Note: the PDK is modified. The flow below ran on ASAP7 with modified .lib files, in which the cells' delays, pin capacitances and power were randomly rescaled. The results are therefore not those of the original ASAP7. The other PDK files (.lef, .gds, wire RC) are unchanged.

<file path="src/rtl/seq_array_mult.sv">
// Iterative shift-add multiplier: one partial-product row per clock, 2*WIDTH-bit product.
// Signed mode multiplies magnitudes and negates the final sum; valid/ready on both sides.
module seq_array_mult #(
  parameter int unsigned WIDTH = 4
) (
  input  logic                 clk,
  input  logic                 rst,
  input  logic                 in_valid,
  output logic                 in_ready,
  input  logic [WIDTH-1:0]     m,
  input  logic [WIDTH-1:0]     q,
  input  logic                 is_signed,
  input  logic                 abort,
  output logic                 out_valid,
  input  logic                 out_ready,
  output logic [2*WIDTH-1:0]   p
);

  localparam int unsigned PW = 2 * WIDTH;
  localparam int unsigned CW = $clog2(WIDTH);

  typedef enum logic [1:0] {
    IDLE = 2'd0,
    RUN  = 2'd1,
    DONE = 2'd2
  } state_t;

  state_t           state;
  logic [WIDTH-1:0] mag_m;
  logic [WIDTH-1:0] mag_q;
  logic             neg;
  logic [PW-1:0]    acc;
  logic [CW-1:0]    cnt;

  logic [WIDTH-1:0] m_abs;
  logic [WIDTH-1:0] q_abs;
  logic             q_bit;
  logic [WIDTH:0]   row;
  logic [PW-1:0]    acc_step;
  logic [PW-1:0]    result;

  // Operand magnitudes; -2^(W-1) maps to 2^(W-1), which still fits in W unsigned bits.
  always_comb begin
    m_abs = (is_signed && m[WIDTH-1]) ? WIDTH'(-m) : m;
    q_abs = (is_signed && q[WIDTH-1]) ? WIDTH'(-q) : q;
  end

  // Row add on the upper half with its carry kept, then the accumulator shifts right,
  // which is equivalent to adding mag_m << cnt into a fixed accumulator.
  always_comb begin
    q_bit    = mag_q[cnt];
    row      = {1'b0, acc[PW-1:WIDTH]} + (q_bit ? {1'b0, mag_m} : '0);
    acc_step = {row, acc[WIDTH-1:1]};
    result   = neg ? PW'(-acc_step) : acc_step;
  end

  always_ff @(posedge clk or posedge rst) begin
    if (rst) begin
      state     <= IDLE;
      in_ready  <= 1'b1;
      out_valid <= 1'b0;
      p         <= '0;
      mag_m     <= '0;
      mag_q     <= '0;
      neg       <= 1'b0;
      acc       <= '0;
      cnt       <= '0;
    end else begin
      case (state)
        IDLE: begin
          // abort outranks a simultaneous in_valid; otherwise it has no effect here
          if (in_valid && !abort) begin
            mag_m    <= m_abs;
            mag_q    <= q_abs;
            neg      <= is_signed && (m[WIDTH-1] ^ q[WIDTH-1]);
            acc      <= '0;
            cnt      <= '0;
            in_ready <= 1'b0;
            state    <= RUN;
          end
        end
        RUN: begin
          if (abort) begin
            in_ready <= 1'b1;
            state    <= IDLE;
          end else begin
            acc <= acc_step;
            cnt <= cnt + CW'(1);
            if (cnt == CW'(WIDTH - 1)) begin
              p         <= result;
              out_valid <= 1'b1;
              state     <= DONE;
            end
          end
        end
        DONE: begin
          if (abort || out_ready) begin
            out_valid <= 1'b0;
            in_ready  <= 1'b1;
            state     <= IDLE;
          end
        end
        default: begin
          out_valid <= 1'b0;
          in_ready  <= 1'b1;
          state     <= IDLE;
        end
      endcase
    end
  end

endmodule
</file>
<file path="config.mk">
export PLATFORM = asap7
export DESIGN_NAME = seq_array_mult
export DESIGN_NICKNAME = d
export VERILOG_FILES = /design/src/rtl/seq_array_mult.sv
export SDC_FILE = /design/constraint.sdc
export NUM_CORES = 1
export LEC_CHECK = 0
export BUFFER_PORTS_ARGS = -buffer_cell BUFx2_ASAP7_75t_R
export CORE_ASPECT_RATIO = 1.5
export CORE_MARGIN = 2
export CORE_UTILIZATION = 59
export CORNER = WC
export DETAILED_ROUTE_END_ITERATION = 6
export GPL_TIMING_DRIVEN = 0
export HOLD_SLACK_MARGIN = 12.0
export MAX_ROUTING_LAYER = M5
export PLACE_DENSITY = 0.82
export REMOVE_ABC_BUFFERS = 1
export SYNTH_ARGS = -nofsm -noshare
export SYNTH_HDL_FRONTEND = slang
export SYNTH_SLANG_ARGS = --single-unit
export WC_NLDM_LIB_FILES = /design/modified/asap7sc7p5t_AO_RVT_SS_nldm_211120.lib /design/modified/asap7sc7p5t_INVBUF_RVT_SS_nldm_220122.lib /design/modified/asap7sc7p5t_OA_RVT_SS_nldm_211120.lib /design/modified/asap7sc7p5t_SIMPLE_RVT_SS_nldm_211120.lib /design/modified/asap7sc7p5t_SEQ_RVT_SS_nldm_220123.lib
</file>
<file path="constraint.sdc">
# times in ps, capacitances in fF
create_clock -name clk -period 1110 [get_ports clk]
set_clock_uncertainty 10 [all_clocks]
set_input_delay 0 -clock clk [delete_from_list [all_inputs] [get_ports clk]]
set_output_delay 0 -clock clk [all_outputs]
set_load 0.5 [all_outputs]
</file>
<file path="asap7_excerpts/config.mk">
# Some lines of asap7/config.mk
# A value set with ?= is a default, which the design's own settings replace.
export DONT_USE_CELLS          = *x1p*_ASAP7* *xp*_ASAP7*
export DONT_USE_CELLS          += SDF* ICG*
export IO_PLACER_H             ?= M4
export IO_PLACER_V             ?= M5
export MIN_ROUTING_LAYER       ?= M2
export MIN_CLK_ROUTING_LAYER   ?= M4
export MAX_ROUTING_LAYER       ?= M7
</file>
<file path="asap7_excerpts/tech.lef">
# Some lines of asap7/lef/asap7_tech_1x_201209.lef
LAYER M2
  TYPE ROUTING ;
  DIRECTION HORIZONTAL ;
  WIDTH 0.018 ;
  PITCH 0.045 0.036 ;
END M2
LAYER M3
  TYPE ROUTING ;
  DIRECTION VERTICAL ;
  PITCH 0.036 ;
  WIDTH 0.018 ;
END M3
LAYER M4
  TYPE ROUTING ;
  DIRECTION HORIZONTAL ;
  PITCH 0.048 ;
  WIDTH 0.024 ;
END M4
LAYER M5
  TYPE ROUTING ;
  DIRECTION VERTICAL ;
  PITCH 0.048 ;
  WIDTH 0.024 ;
END M5
LAYER M6
  TYPE ROUTING ;
  DIRECTION HORIZONTAL ;
  PITCH 0.064 ;
  WIDTH 0.032 ;
END M6
LAYER M7
  TYPE ROUTING ;
  DIRECTION VERTICAL ;
  PITCH 0.064 ;
  WIDTH 0.032 ;
  TYPE ROUTING ;
  DIRECTION VERTICAL ;
END M7
# Some lines of asap7/lef/asap7sc7p5t_28_R_1x_220121a.lef
SITE asap7sc7p5t
  CLASS CORE ;
  SIZE 0.054 BY 0.270 ;
END asap7sc7p5t
</file>
<file path="asap7_excerpts/setRC.tcl">
# Some lines of asap7/setRC.tcl
# kohm/um and fF/um, for estimates until the routed wires are extracted.
set_layer_rc -layer M2 -resistance 4.62311E-02 -capacitance 1.84542E-01
set_layer_rc -layer M3 -resistance 3.63251E-02 -capacitance 1.53955E-01
set_layer_rc -layer M4 -resistance 2.03083E-02 -capacitance 1.89434E-01
set_layer_rc -layer M5 -resistance 1.93005E-02 -capacitance 1.71593E-01
set_layer_rc -layer M6 -resistance 1.18619E-02 -capacitance 1.76146E-01
set_layer_rc -layer M7 -resistance 1.25311E-02 -capacitance 1.47030E-01
set_wire_rc -signal -resistance 3.23151E-02 -capacitance 1.73323E-01
set_wire_rc -clock -resistance 5.13971E-02 -capacitance 1.44549E-01
</file>
<file path="asap7_excerpts/modified/cells.lib">
/* modified .lib: these are not the original PDK's values */
/* An excerpt, not the whole library; the values are the modified ones that the flow read. Cells:
   for some kinds of gate, the type with the most instances after synthesis. It also covers part of
   the worst setup path after synthesis. Delay tables are given for some arcs of that path, cut to
   the rows and columns near its slews and loads. Where several tables fit an arc's edges, the
   slowest sets its delay; tables that set no delay on this path are left out. Further tables are
   examples, with their first few index points only. Units and nominal conditions, the same in each
   file, are given once. Everything else is left out. */
/* /design/modified/asap7sc7p5t_AO_RVT_SS_nldm_211120.lib (modified) */
library (asap7sc7p5t_AO_RVT_SS_nldm_211120) {
  delay_model : table_lookup;
  capacitive_load_unit (1,ff);
  leakage_power_unit : "1pW";
  time_unit : "1ps";
  voltage_unit : "1V";
  input_threshold_pct_fall : 50;
  input_threshold_pct_rise : 50;
  nom_voltage : 0.63;
  output_threshold_pct_fall : 50;
  output_threshold_pct_rise : 50;
  slew_lower_threshold_pct_fall : 10;
  slew_lower_threshold_pct_rise : 10;
  slew_upper_threshold_pct_fall : 90;
  slew_upper_threshold_pct_rise : 90;
  lu_table_template (delay_template_7x7_x1) {
    variable_1 : input_net_transition;
    variable_2 : total_output_net_capacitance;
  }
  cell (AO21x1_ASAP7_75t_R) {
    area : 0.08748;
    leakage_power () {
      value : 1069.03;
    }
    pin (Y) {
      direction : output;
      function : "(A1 * A2) + (B)";
    }
    pin (A1) {
      direction : input;
      capacitance : 0.601972;
      rise_capacitance : 0.601972;
      fall_capacitance : 0.59326;
    }
    pin (A2) {
      direction : input;
      capacitance : 0.618055;
      rise_capacitance : 0.617776;
      fall_capacitance : 0.618055;
    }
    pin (B) {
      direction : input;
      capacitance : 0.619095;
      rise_capacitance : 0.614649;
      fall_capacitance : 0.619095;
    }
  }
  cell (AO221x1_ASAP7_75t_R) {
    area : 0.1458;
    pin (Y) {
      direction : output;
      function : "(A1 * A2) + (B1 * B2) + (C)";
      timing () {
        related_pin : "A2";
        timing_sense : positive_unate;
        timing_type : combinational;
        when : "(A1 * !B1 * !B2 * !C)";
        cell_rise (delay_template_7x7_x1) {
          index_1 ("10, 20");
          index_2 ("0.72, 1.44");
          values ( \
            "32.5282, 37.4747", \
            "34.7168, 39.6775" \
          );
        }
      }
    }
    pin (A1) {
      direction : input;
      capacitance : 0.511471;
      rise_capacitance : 0.508153;
      fall_capacitance : 0.511471;
    }
    pin (A2) {
      direction : input;
      capacitance : 0.473462;
      rise_capacitance : 0.472398;
      fall_capacitance : 0.473462;
    }
    pin (B1) {
      direction : input;
      capacitance : 0.565878;
      rise_capacitance : 0.565748;
      fall_capacitance : 0.565878;
    }
    pin (B2) {
      direction : input;
      capacitance : 0.527741;
      rise_capacitance : 0.527741;
      fall_capacitance : 0.522955;
    }
    pin (C) {
      direction : input;
      capacitance : 0.524037;
      rise_capacitance : 0.519135;
      fall_capacitance : 0.524037;
    }
  }
}
/* /design/modified/asap7sc7p5t_INVBUF_RVT_SS_nldm_220122.lib (modified) */
library (asap7sc7p5t_INVBUF_RVT_SS_nldm_211120) {
  lu_table_template (delay_template_7x7_x1) {
    variable_1 : input_net_transition;
    variable_2 : total_output_net_capacitance;
  }
  cell (BUFx6f_ASAP7_75t_R) {
    area : 0.1458;
    leakage_power () {
      value : 3790.67;
    }
    pin (Y) {
      direction : output;
      function : "A";
      timing () {
        related_pin : "A";
        timing_sense : positive_unate;
        timing_type : combinational;
        cell_fall (delay_template_7x7_x1) {
          index_1 ("20, 40, 80");
          index_2 ("2.88, 5.76");
          values ( \
            "39.7553, 44.4256", \
            "49.2505, 53.9528", \
            "63.2326, 68.2883" \
          );
        }
      }
    }
    pin (A) {
      direction : input;
      capacitance : 1.04089;
      rise_capacitance : 1.04089;
      fall_capacitance : 1.03976;
    }
  }
  cell (INVx1_ASAP7_75t_R) {
    area : 0.04374;
    leakage_power () {
      value : 480.867;
    }
    pin (Y) {
      direction : output;
      function : "!A";
      timing () {
        related_pin : "A";
        timing_sense : negative_unate;
        timing_type : combinational;
        cell_rise (delay_template_7x7_x1) {
          index_1 ("40, 80, 160");
          index_2 ("1.44, 2.88, 5.76");
          values ( \
            "29.2406, 40.2273, 60.328", \
            "39.2416, 54.4172, 76.887", \
            "52.1685, 73.3729, 104.881" \
          );
        }
      }
    }
    pin (A) {
      direction : input;
      capacitance : 0.520889;
      rise_capacitance : 0.520889;
      fall_capacitance : 0.520301;
    }
  }
}
/* /design/modified/asap7sc7p5t_OA_RVT_SS_nldm_211120.lib (modified) */
library (asap7sc7p5t_OA_RVT_SS_nldm_211120) {
  lu_table_template (delay_template_7x7_x1) {
    variable_1 : input_net_transition;
    variable_2 : total_output_net_capacitance;
  }
  power_lut_template (power_template_7x7_x1) {
    variable_1 : input_transition_time;
    variable_2 : total_output_net_capacitance;
  }
  cell (OA211x2_ASAP7_75t_R) {
    area : 0.11664;
    pin (Y) {
      direction : output;
      function : "(A1 * B * C) + (A2 * B * C)";
      timing () {
        related_pin : "B";
        timing_sense : positive_unate;
        timing_type : combinational;
        when : "(A1 * !A2 * C)";
        cell_rise (delay_template_7x7_x1) {
          index_1 ("20, 40, 80");
          index_2 ("1.44, 2.88");
          values ( \
            "39.8984, 45.9581", \
            "44.719, 50.76", \
            "52.9533, 59.0763" \
          );
        }
      }
    }
    pin (A1) {
      direction : input;
      capacitance : 0.461568;
      rise_capacitance : 0.459055;
      fall_capacitance : 0.461568;
    }
    pin (A2) {
      direction : input;
      capacitance : 0.491031;
      rise_capacitance : 0.491031;
      fall_capacitance : 0.490572;
    }
    pin (B) {
      direction : input;
      capacitance : 0.372241;
      rise_capacitance : 0.372241;
      fall_capacitance : 0.367134;
    }
    pin (C) {
      direction : input;
      capacitance : 0.382659;
      rise_capacitance : 0.382659;
      fall_capacitance : 0.375634;
    }
  }
  cell (OA21x2_ASAP7_75t_R) {
    area : 0.10206;
    leakage_power () {
      value : 1722.02;
    }
    pin (Y) {
      direction : output;
      function : "(A1 * B) + (A2 * B)";
      internal_power () {
        related_pin : "B";
        when : "(!A1 * A2)";
        rise_power (power_template_7x7_x1) {
          index_1 ("5, 10");
          index_2 ("1.44, 2.88, 5.76");
          values ( \
            "0.123889, 0.129331, 0.134402", \
            "0.122155, 0.127406, 0.132564" \
          );
        }
      }
    }
    pin (A1) {
      direction : input;
      capacitance : 0.523265;
      rise_capacitance : 0.518498;
      fall_capacitance : 0.523265;
    }
    pin (A2) {
      direction : input;
      capacitance : 0.553782;
      rise_capacitance : 0.553782;
      fall_capacitance : 0.552988;
    }
    pin (B) {
      direction : input;
      capacitance : 0.54224;
      rise_capacitance : 0.54224;
      fall_capacitance : 0.536058;
    }
  }
}
/* /design/modified/asap7sc7p5t_SIMPLE_RVT_SS_nldm_211120.lib (modified) */
library (asap7sc7p5t_SIMPLE_RVT_SS_nldm_211120) {
  lu_table_template (delay_template_7x7_x1) {
    variable_1 : input_net_transition;
    variable_2 : total_output_net_capacitance;
  }
  power_lut_template (power_template_7x7_x1) {
    variable_1 : input_transition_time;
    variable_2 : total_output_net_capacitance;
  }
  cell (AND3x1_ASAP7_75t_R) {
    area : 0.08748;
    leakage_power () {
      value : 919.758;
    }
    pin (Y) {
      direction : output;
      function : "(A * B * C)";
      timing () {
        related_pin : "B";
        timing_sense : positive_unate;
        timing_type : combinational;
        cell_rise (delay_template_7x7_x1) {
          index_1 ("40, 80, 160");
          index_2 ("0.72, 1.44");
          values ( \
            "32.401, 36.8999", \
            "38.2869, 42.9758", \
            "47.0669, 51.9247" \
          );
        }
      }
      internal_power () {
        related_pin : "C";
        rise_power (power_template_7x7_x1) {
          index_1 ("5, 10");
          index_2 ("0.72, 1.44, 2.88");
          values ( \
            "0.0420009, 0.0435617, 0.0451665", \
            "0.0409986, 0.0425247, 0.0441279" \
          );
        }
      }
    }
    pin (A) {
      direction : input;
      capacitance : 0.493801;
      rise_capacitance : 0.492341;
      fall_capacitance : 0.493801;
    }
    pin (B) {
      direction : input;
      capacitance : 0.46002;
      rise_capacitance : 0.46002;
      fall_capacitance : 0.451786;
    }
    pin (C) {
      direction : input;
      capacitance : 0.459309;
      rise_capacitance : 0.459309;
      fall_capacitance : 0.449483;
    }
  }
  cell (FAx1_ASAP7_75t_R) {
    area : 0.20412;
    leakage_power () {
      value : 1264.59;
    }
    pin (CON) {
      direction : output;
      function : "(!A * !B) + (!A * !CI) + (!B * !CI)";
    }
    pin (SN) {
      direction : output;
      function : "(A * B * !CI) + (A * !B * CI) + (!A * B * CI) + (!A * !B * !CI)";
      timing () {
        related_pin : "CI";
        timing_sense : positive_unate;
        timing_type : combinational;
        when : "(!A * B)";
        cell_fall (delay_template_7x7_x1) {
          index_1 ("5, 10, 20");
          index_2 ("2.88, 5.76, 11.52");
          values ( \
            "119.628, 204.977, 375.555", \
            "121.003, 206.64, 376.827", \
            "123.682, 209.407, 379.652" \
          );
        }
      }
    }
    pin (A) {
      direction : input;
      capacitance : 1.39558;
      rise_capacitance : 1.39558;
      fall_capacitance : 1.39284;
    }
    pin (B) {
      direction : input;
      capacitance : 1.52701;
      rise_capacitance : 1.52616;
      fall_capacitance : 1.52701;
    }
    pin (CI) {
      direction : input;
      capacitance : 1.15876;
      rise_capacitance : 1.15494;
      fall_capacitance : 1.15876;
    }
  }
  cell (NAND2x1_ASAP7_75t_R) {
    area : 0.08748;
    leakage_power () {
      value : 846.517;
    }
    pin (Y) {
      direction : output;
      function : "(!A) + (!B)";
      timing () {
        related_pin : "B";
        timing_sense : negative_unate;
        timing_type : combinational;
        cell_rise (delay_template_7x7_x1) {
          index_1 ("10, 20, 40");
          index_2 ("0.72, 1.44");
          values ( \
            "17.3118, 23.4525", \
            "21.7595, 27.6764", \
            "28.6508, 36.4407" \
          );
        }
      }
    }
    pin (A) {
      direction : input;
      capacitance : 0.906401;
      rise_capacitance : 0.906401;
      fall_capacitance : 0.874572;
    }
    pin (B) {
      direction : input;
      capacitance : 0.905955;
      rise_capacitance : 0.905865;
      fall_capacitance : 0.905955;
    }
  }
  cell (NOR2x1_ASAP7_75t_R) {
    area : 0.08748;
    leakage_power () {
      value : 622.164;
    }
    pin (Y) {
      direction : output;
      function : "(!A * !B)";
      timing () {
        related_pin : "A";
        timing_sense : negative_unate;
        timing_type : combinational;
        cell_rise (delay_template_7x7_x1) {
          index_1 ("5, 10, 20");
          index_2 ("0.72, 1.44");
          values ( \
            "11.0163, 14.6899", \
            "12.3057, 16.0065", \
            "14.5377, 18.2662" \
          );
        }
      }
    }
    pin (A) {
      direction : input;
      capacitance : 1.12825;
      rise_capacitance : 1.09571;
      fall_capacitance : 1.12825;
    }
    pin (B) {
      direction : input;
      capacitance : 1.14678;
      rise_capacitance : 1.14678;
      fall_capacitance : 1.14472;
    }
  }
  cell (OR3x1_ASAP7_75t_R) {
    area : 0.08748;
    leakage_power () {
      value : 817.183;
    }
    pin (Y) {
      direction : output;
      function : "(A) + (B) + (C)";
      timing () {
        related_pin : "C";
        timing_sense : positive_unate;
        timing_type : combinational;
        cell_fall (delay_template_7x7_x1) {
          index_1 ("20, 40");
          index_2 ("0.72, 1.44");
          values ( \
            "42.5866, 47.6659", \
            "45.9646, 51.0378" \
          );
        }
      }
    }
    pin (A) {
      direction : input;
      capacitance : 0.499753;
      rise_capacitance : 0.499753;
      fall_capacitance : 0.499079;
    }
    pin (B) {
      direction : input;
      capacitance : 0.464922;
      rise_capacitance : 0.458921;
      fall_capacitance : 0.464922;
    }
    pin (C) {
      direction : input;
      capacitance : 0.465396;
      rise_capacitance : 0.457266;
      fall_capacitance : 0.465396;
    }
  }
  cell (TIEHIx1_ASAP7_75t_R) {
    area : 0.04374;
    leakage_power () {
      value : 0.733538;
    }
    pin (H) {
      direction : output;
      function : "1";
    }
  }
  cell (XNOR2x1_ASAP7_75t_R) {
    area : 0.17496;
    leakage_power () {
      value : 1927.71;
    }
    pin (Y) {
      direction : output;
      function : "(A * B) + (!A * !B)";
      timing () {
        related_pin : "B";
        timing_sense : positive_unate;
        timing_type : combinational;
        when : "A";
        cell_rise (delay_template_7x7_x1) {
          index_1 ("10, 20, 40");
          index_2 ("0.72, 1.44, 2.88");
          values ( \
            "34.1343, 37.932, 44.4729", \
            "37.0906, 40.8864, 47.4243", \
            "42.7238, 46.4782, 53.0498" \
          );
        }
      }
    }
    pin (A) {
      direction : input;
      capacitance : 1.26772;
      rise_capacitance : 1.25685;
      fall_capacitance : 1.26772;
    }
    pin (B) {
      direction : input;
      capacitance : 1.27575;
      rise_capacitance : 1.27051;
      fall_capacitance : 1.27575;
    }
  }
}
/* /design/modified/asap7sc7p5t_SEQ_RVT_SS_nldm_220123.lib (modified) */
library (asap7sc7p5t_SEQ_RVT_SS_nldm_220123) {
  lu_table_template (delay_template_7x7) {
    variable_1 : input_net_transition;
    variable_2 : total_output_net_capacitance;
  }
  power_lut_template (passive_power_template_7x1) {
    variable_1 : input_transition_time;
  }
  cell (DFFASRHQNx1_ASAP7_75t_R) {
    area : 0.37908;
    leakage_power () {
      value : 3203.51;
    }
    pin (QN) {
      direction : output;
      function : "IQN";
      timing () {
        related_pin : "CLK";
        timing_sense : non_unate;
        timing_type : rising_edge;
        cell_fall (delay_template_7x7) {
          index_1 ("5, 10");
          index_2 ("0.72, 1.44, 2.88");
          values ( \
            "77.9349, 87.0074, 100.777", \
            "79.7121, 88.8051, 102.578" \
          );
        }
      }
    }
    pin (CLK) {
      direction : input;
      capacitance : 0.412283;
      rise_capacitance : 0.412283;
      fall_capacitance : 0.411726;
      internal_power () {
        when : "(!D * !RESETN * !SETN * !QN)";
        rise_power (passive_power_template_7x1) {
          index_1 ("5, 10, 20");
          values ( \
            "0.169814, 0.168557, 0.166565" \
          );
        }
      }
    }
    pin (D) {
      direction : input;
      capacitance : 0.50142;
      rise_capacitance : 0.50142;
      fall_capacitance : 0.495608;
    }
    pin (RESETN) {
      direction : input;
      capacitance : 0.668824;
      rise_capacitance : 0.668824;
      fall_capacitance : 0.666013;
    }
    pin (SETN) {
      direction : input;
      capacitance : 0.975089;
      rise_capacitance : 0.975089;
      fall_capacitance : 0.974605;
    }
    ff (IQN,IQNN) {
      clear : "!SETN";
      clocked_on : "CLK";
      next_state : "!D";
      preset : "!RESETN";
    }
  }
}
</file>
# results with the modified .lib
Cells and area after synthesis, for the excerpt's cell types
- cells by type (library cell ; count ; total area (µm²)):
    DFFASRHQNx1 ; 30 ; 11.372
    INVx1 ; 24 ; 1.050
    OA21x2 ; 17 ; 1.735
    AND3x1 ; 15 ; 1.312
    AO21x1 ; 14 ; 1.225
    OR3x1 ; 14 ; 1.225
    NAND2x1 ; 11 ; 0.962
    OA211x2 ; 6 ; 0.700
    NOR2x1 ; 6 ; 0.525
    XNOR2x1 ; 5 ; 0.875
    BUFx6f ; 5 ; 0.729
    FAx1 ; 2 ; 0.408
    AO221x1 ; 1 ; 0.146
    TIEHIx1 ; 1 ; 0.044
    types not in the excerpt (20) ; 51 ; 6.124
    all cells ; 202 ; 28.431

Cell delays on the worst setup path before layout
Ideal clock, no wire load.
- path type: reg-to-reg
- clock arrival at the launching flip-flop: 0.0 ps
- arcs (library cell ; arc ; edge in and out ; input slew (ps) ; fanout ; load capacitance (fF) ; arc delay (ps) ; output arrival (ps)):
    DFFASRHQNx1 ; CLK -> QN ; rise -> fall ; 0.0 ; 1 ; 1.04 ; 80.2 ; 80.2
    BUFx6f ; A -> Y ; fall -> fall ; 38.2 ; 8 ; 4.97 ; 51.8 ; 132.0
    NAND2x1 ; B -> Y ; fall -> rise ; 22.5 ; 1 ; 0.37 ; 19.6 ; 151.6
    OA211x2 ; B -> Y ; rise -> rise ; 31.1 ; 1 ; 1.04 ; 40.9 ; 192.5
    BUFx6f ; A -> Y ; rise -> rise ; 18.6 ; 7 ; 5.25 ; 39.6 ; 232.1
    OAI21x1 ; A2 -> Y ; rise -> fall ; 25.9 ; 2 ; 1.36 ; 17.8 ; 249.9
    OR3x1 ; C -> Y ; fall -> fall ; 22.8 ; 2 ; 1.00 ; 45.0 ; 295.0
    OR3x1 ; C -> Y ; fall -> fall ; 21.2 ; 1 ; 0.37 ; 40.3 ; 335.3
    OA211x2 ; B -> Y ; fall -> fall ; 14.9 ; 1 ; 1.04 ; 50.4 ; 385.7
    BUFx6f ; A -> Y ; fall -> fall ; 20.9 ; 1 ; 1.16 ; 37.4 ; 423.1
    FAx1 ; CI -> SN ; fall -> fall ; 13.1 ; 5 ; 3.12 ; 129.0 ; 552.0
    INVx1 ; A -> Y ; fall -> rise ; 102.2 ; 2 ; 1.46 ; 43.0 ; 595.1
    AND3x1 ; B -> Y ; rise -> rise ; 52.8 ; 2 ; 1.00 ; 36.1 ; 631.1
    OA21x2 ; B -> Y ; rise -> rise ; 21.8 ; 1 ; 0.47 ; 29.6 ; 660.7
    AO221x1 ; A2 -> Y ; rise -> rise ; 11.9 ; 1 ; 1.27 ; 36.7 ; 697.4
    XNOR2x1 ; B -> Y ; rise -> rise ; 24.2 ; 1 ; 0.55 ; 37.4 ; 734.8
    OA21x2 ; A2 -> Y ; rise -> rise ; 36.8 ; 1 ; 0.50 ; 33.5 ; 768.3
- data arrival time: 768.3 ps
- required time: 1067.3 ps
- setup slack: 299.0 ps

# results with the modified .lib
==> impl_metrics.json <==
{
  "cp.arrival_ps": 895,
  "cts_buffer_depth": 2,
  "grt_max_degree": 16,
  "grt-ovfl-total": 0,
  "viasPerCell": 6.01,
  "startpoint": "cnt[0]$_DFFE_PP0P_",
  "hp-start": "q[3]",
  "cts_buffers": 5,
  "fp.dieH_um": 12.5,
  "ant_nets": 0,
  "area_growth_pct": 25.9,
  "synth_area_um2": 28.4,
  "path_class": "reg2reg",
  "cts_tree": "done",
  "slowest_delay_ps": 143,
  "regToRegStartpoint": "cnt[0]$_DFFE_PP0P_",
  "htree_levels": 2,
  "drtPass1Iterations": 4,
  "root_buffer": "BUFx2",
  "final_common_cell": "BUFx2",
  "ys_types": 34,
  "power.density_nw_per_um2": 3300,
  "drt_iter0_drc": 50,
  "drive_above_1_share_pct": 39.7,
  "endpoint_kind": "flip-flop",
  "ys_seq_area_share_pct": 40.0,
  "synthCells": 202,
  "status": "finished clean",
  "fin_util_pct": 79.4,
  "grt_setup_unrepaired": "false",
  "max_cap_viol_count": 0,
  "track_usage_pct": 7.38,
  "clock_sinks": 30,
  "critical_path_required_ps": 1176,
  "dieWidth_um": 9.67,
  "finalCritPeriodShare_pct": 74.7,
  "cp_top_family": "compound AO/OA/AOI/OAI gates",
  "drv_slew": 0,
  "final_cell_mix": "BUFx2 (70), DFFASRHQNx1 (30), TIEHIx1 (30)",
  "synth-seq-cells": 30,
  "p_leak_uw": 0.237,
  "initial_core_util_pct": 63.1,
  "fillers": 213,
  "setup_viol": 0,
  "total_power_uw": 118,
  "async_reset_ff_share_pct": 100,
  "clkLatencyLatePin_ps": 106,
  "place_congestion": 0.582,
  "crit_buf_inv": 1,
  "period_needed_ps": 830,
  "slowest_stage": "FAx1",
  "die-area_um2": 121,
  "fin_nets": 307,
  "cp_cell_sequence": "NAND2x1 > OA211x2 > OAI21x1 > OR3x1 > OR3x1 > OA211x2 > FAx1 > INVx1 > AND3x1 > OA21x2 > AO221x1 > XNOR2x1 > OA21x2",
  "cts-resized-gates": 0,
  "core_um2": 45.1,
  "critical_path.max_fanout": 8,
  "place_area_um2": 32.0,
  "grt_pass1_vias": 2055,
  "design_area_um2": 35.8,
  "dp_hpwl_um": 372,
  "yosys_warnings": 1,
  "diodes": 0,
  "synthFlopType": "DFFASRHQNx1",
  "post_drt_wl_per_cell_um": 1.52,
  "worstMarginPinSlew_ps": 230,
  "grt_pass1_wl_um": 891,
  "fin_setup_tns_ps": 0,
  "cts.clk_slew.worst_paths_ps": 62,
  "max_freq_mhz": 1210,
  "cp-start-kind": "flip-flop",
  "routed_wl_um": 535,
  "avgSynthCellArea_um2": 0.141,
  "route.vias.total": 2117,
  "max-vdd-ir-drop_mv": 2.22,
  "hold_viol_final": 0,
  "min_path_type": "in2reg",
  "whs_ps": 18.7,
  "ios": 24,
  "slew_headroom_pct": 28.1,
  "drc": 0,
  "rows": 30,
  "port_buffers": 23
}
-- per-layer routing --
metal / wire [µm] / GRT usage, % / up-vias / share of wire, %
M4: 44 / 2.35 / 20 / 8.2
M2: 170 / 9.93 / 1175 / 32
M7: 0 / - / - / 0
M5: 21 / 1.94 / 0 / 3.9
M6: 0 / - / 0 / 0
M3: 299 / 13.0 / 101 / 56
M1: - / - / 821 / -
-- per-stage QoR --
stage                     setup WS (ps)  std cells
final                               280        352
after global routing                258        352
after CTS                           285        352
after detailed placement            305        303
after global placement              308        302
after floorplan                     357        219
-- cell usage after synthesis (2+ instances only) --
master	instances	share of area (%)
AND2x2	4	1.2
AO21x1	14	4.3
NAND2x1	11	3.4
BUFx2	5	1.3
DFFASRHQNx1	30	40
XNOR2x1	5	3.1
OAI22x1	5	2.6
BUFx6f	5	2.6
AOI21x1	3	1.2
NAND3x1	2	1.1
FAx1	2	1.4
OA21x2	17	6.1
OR2x2	4	1.2
AND3x1	15	4.6
XOR2x2	4	2.3
OAI21x1	8	3.3
OR3x1	14	4.3
INVx1	24	3.7
XNOR2x2	4	2.3
NOR2x1	6	1.8
AND4x1	2	0.72
OA211x2	6	2.5
-- sequential cells by signal, indices dropped and copies added, names as in the netlist --
register / flops
out_valid: 1
neg: 1
state: 2
mag_m: 4
in_ready: 1
acc: 7
p: 8
mag_q: 4
cnt: 2
-- timing repair --
action / in CTS / in global routing
hold buffers: 41 / 0
hold endpoints to repair: 52 / 0
setup buffers: 0 / 0
setup endpoints to repair: 0 / 0
-- cell families after synthesis --
kind of cell             share of synthesized area [%]
AND/OR/NAND/NOR                                   19.6
flip-flops                                        40.0
adder cells (fa/ha/maj)                           1.44
AO/OA/AOI/OAI                                     22.5
buffers and inverters                             8.77
other                                            0.154
XOR/XNOR                                          7.59
-- path summary, 6_finish.rpt --
kind / endpoint / slack (ps) / depth (start not counted)
max reg2reg: p[7]$_DFFE_PP0P_ / 280 / 13
max: p[7]$_DFFE_PP0P_ / 280 / 13
min reg2reg: acc[2]$_DFFE_PP0P_ / 74 / 1
min in group asynchronous: acc[3]$_DFFE_PP0P_ / 47 / 6
max in group asynchronous: in_ready$_DFFE_PP1P_ / 938 / 6
min: mag_q[1]$_DFFE_PP0P_ / 19 / 6
-- where the power goes --
| group | total [µW] | internal, µW | switching [µW] | leakage (µW) |
|---|---|---|---|---|
| Combinational | 66.7 | 29.6 | 36.9 | 0.174 |
| Sequential | 36.6 | 27.6 | 8.85 | 0.0553 |
| Clock | 14.8 | 6.76 | 8.06 | 0.00790 |
| Total | 118 | 64.0 | 53.8 | 0.237 |
-- final cells by class --
type	instances	area (µm²)	share of cell area (%)
multi-input combinational	134	14.5	40.6
sequential	30	11.4	31.8
timing repair buffer	65	4.87	13.6
tap	60	1.75	4.89
tie	30	1.31	3.67
inverter	25	1.21	3.38
clock buffer	8	0.758	2.12
-- worst register-to-register path: cells and delay by family (launching register included) --
kind            cells  stage delay [ps]
fa+ha+maj           1              143
compound gates      6              242
simple gates        4              168
xor+xnor            1               39
flops               1              140
buf+inv             1               57
Power figures use the tool's default switching activity.
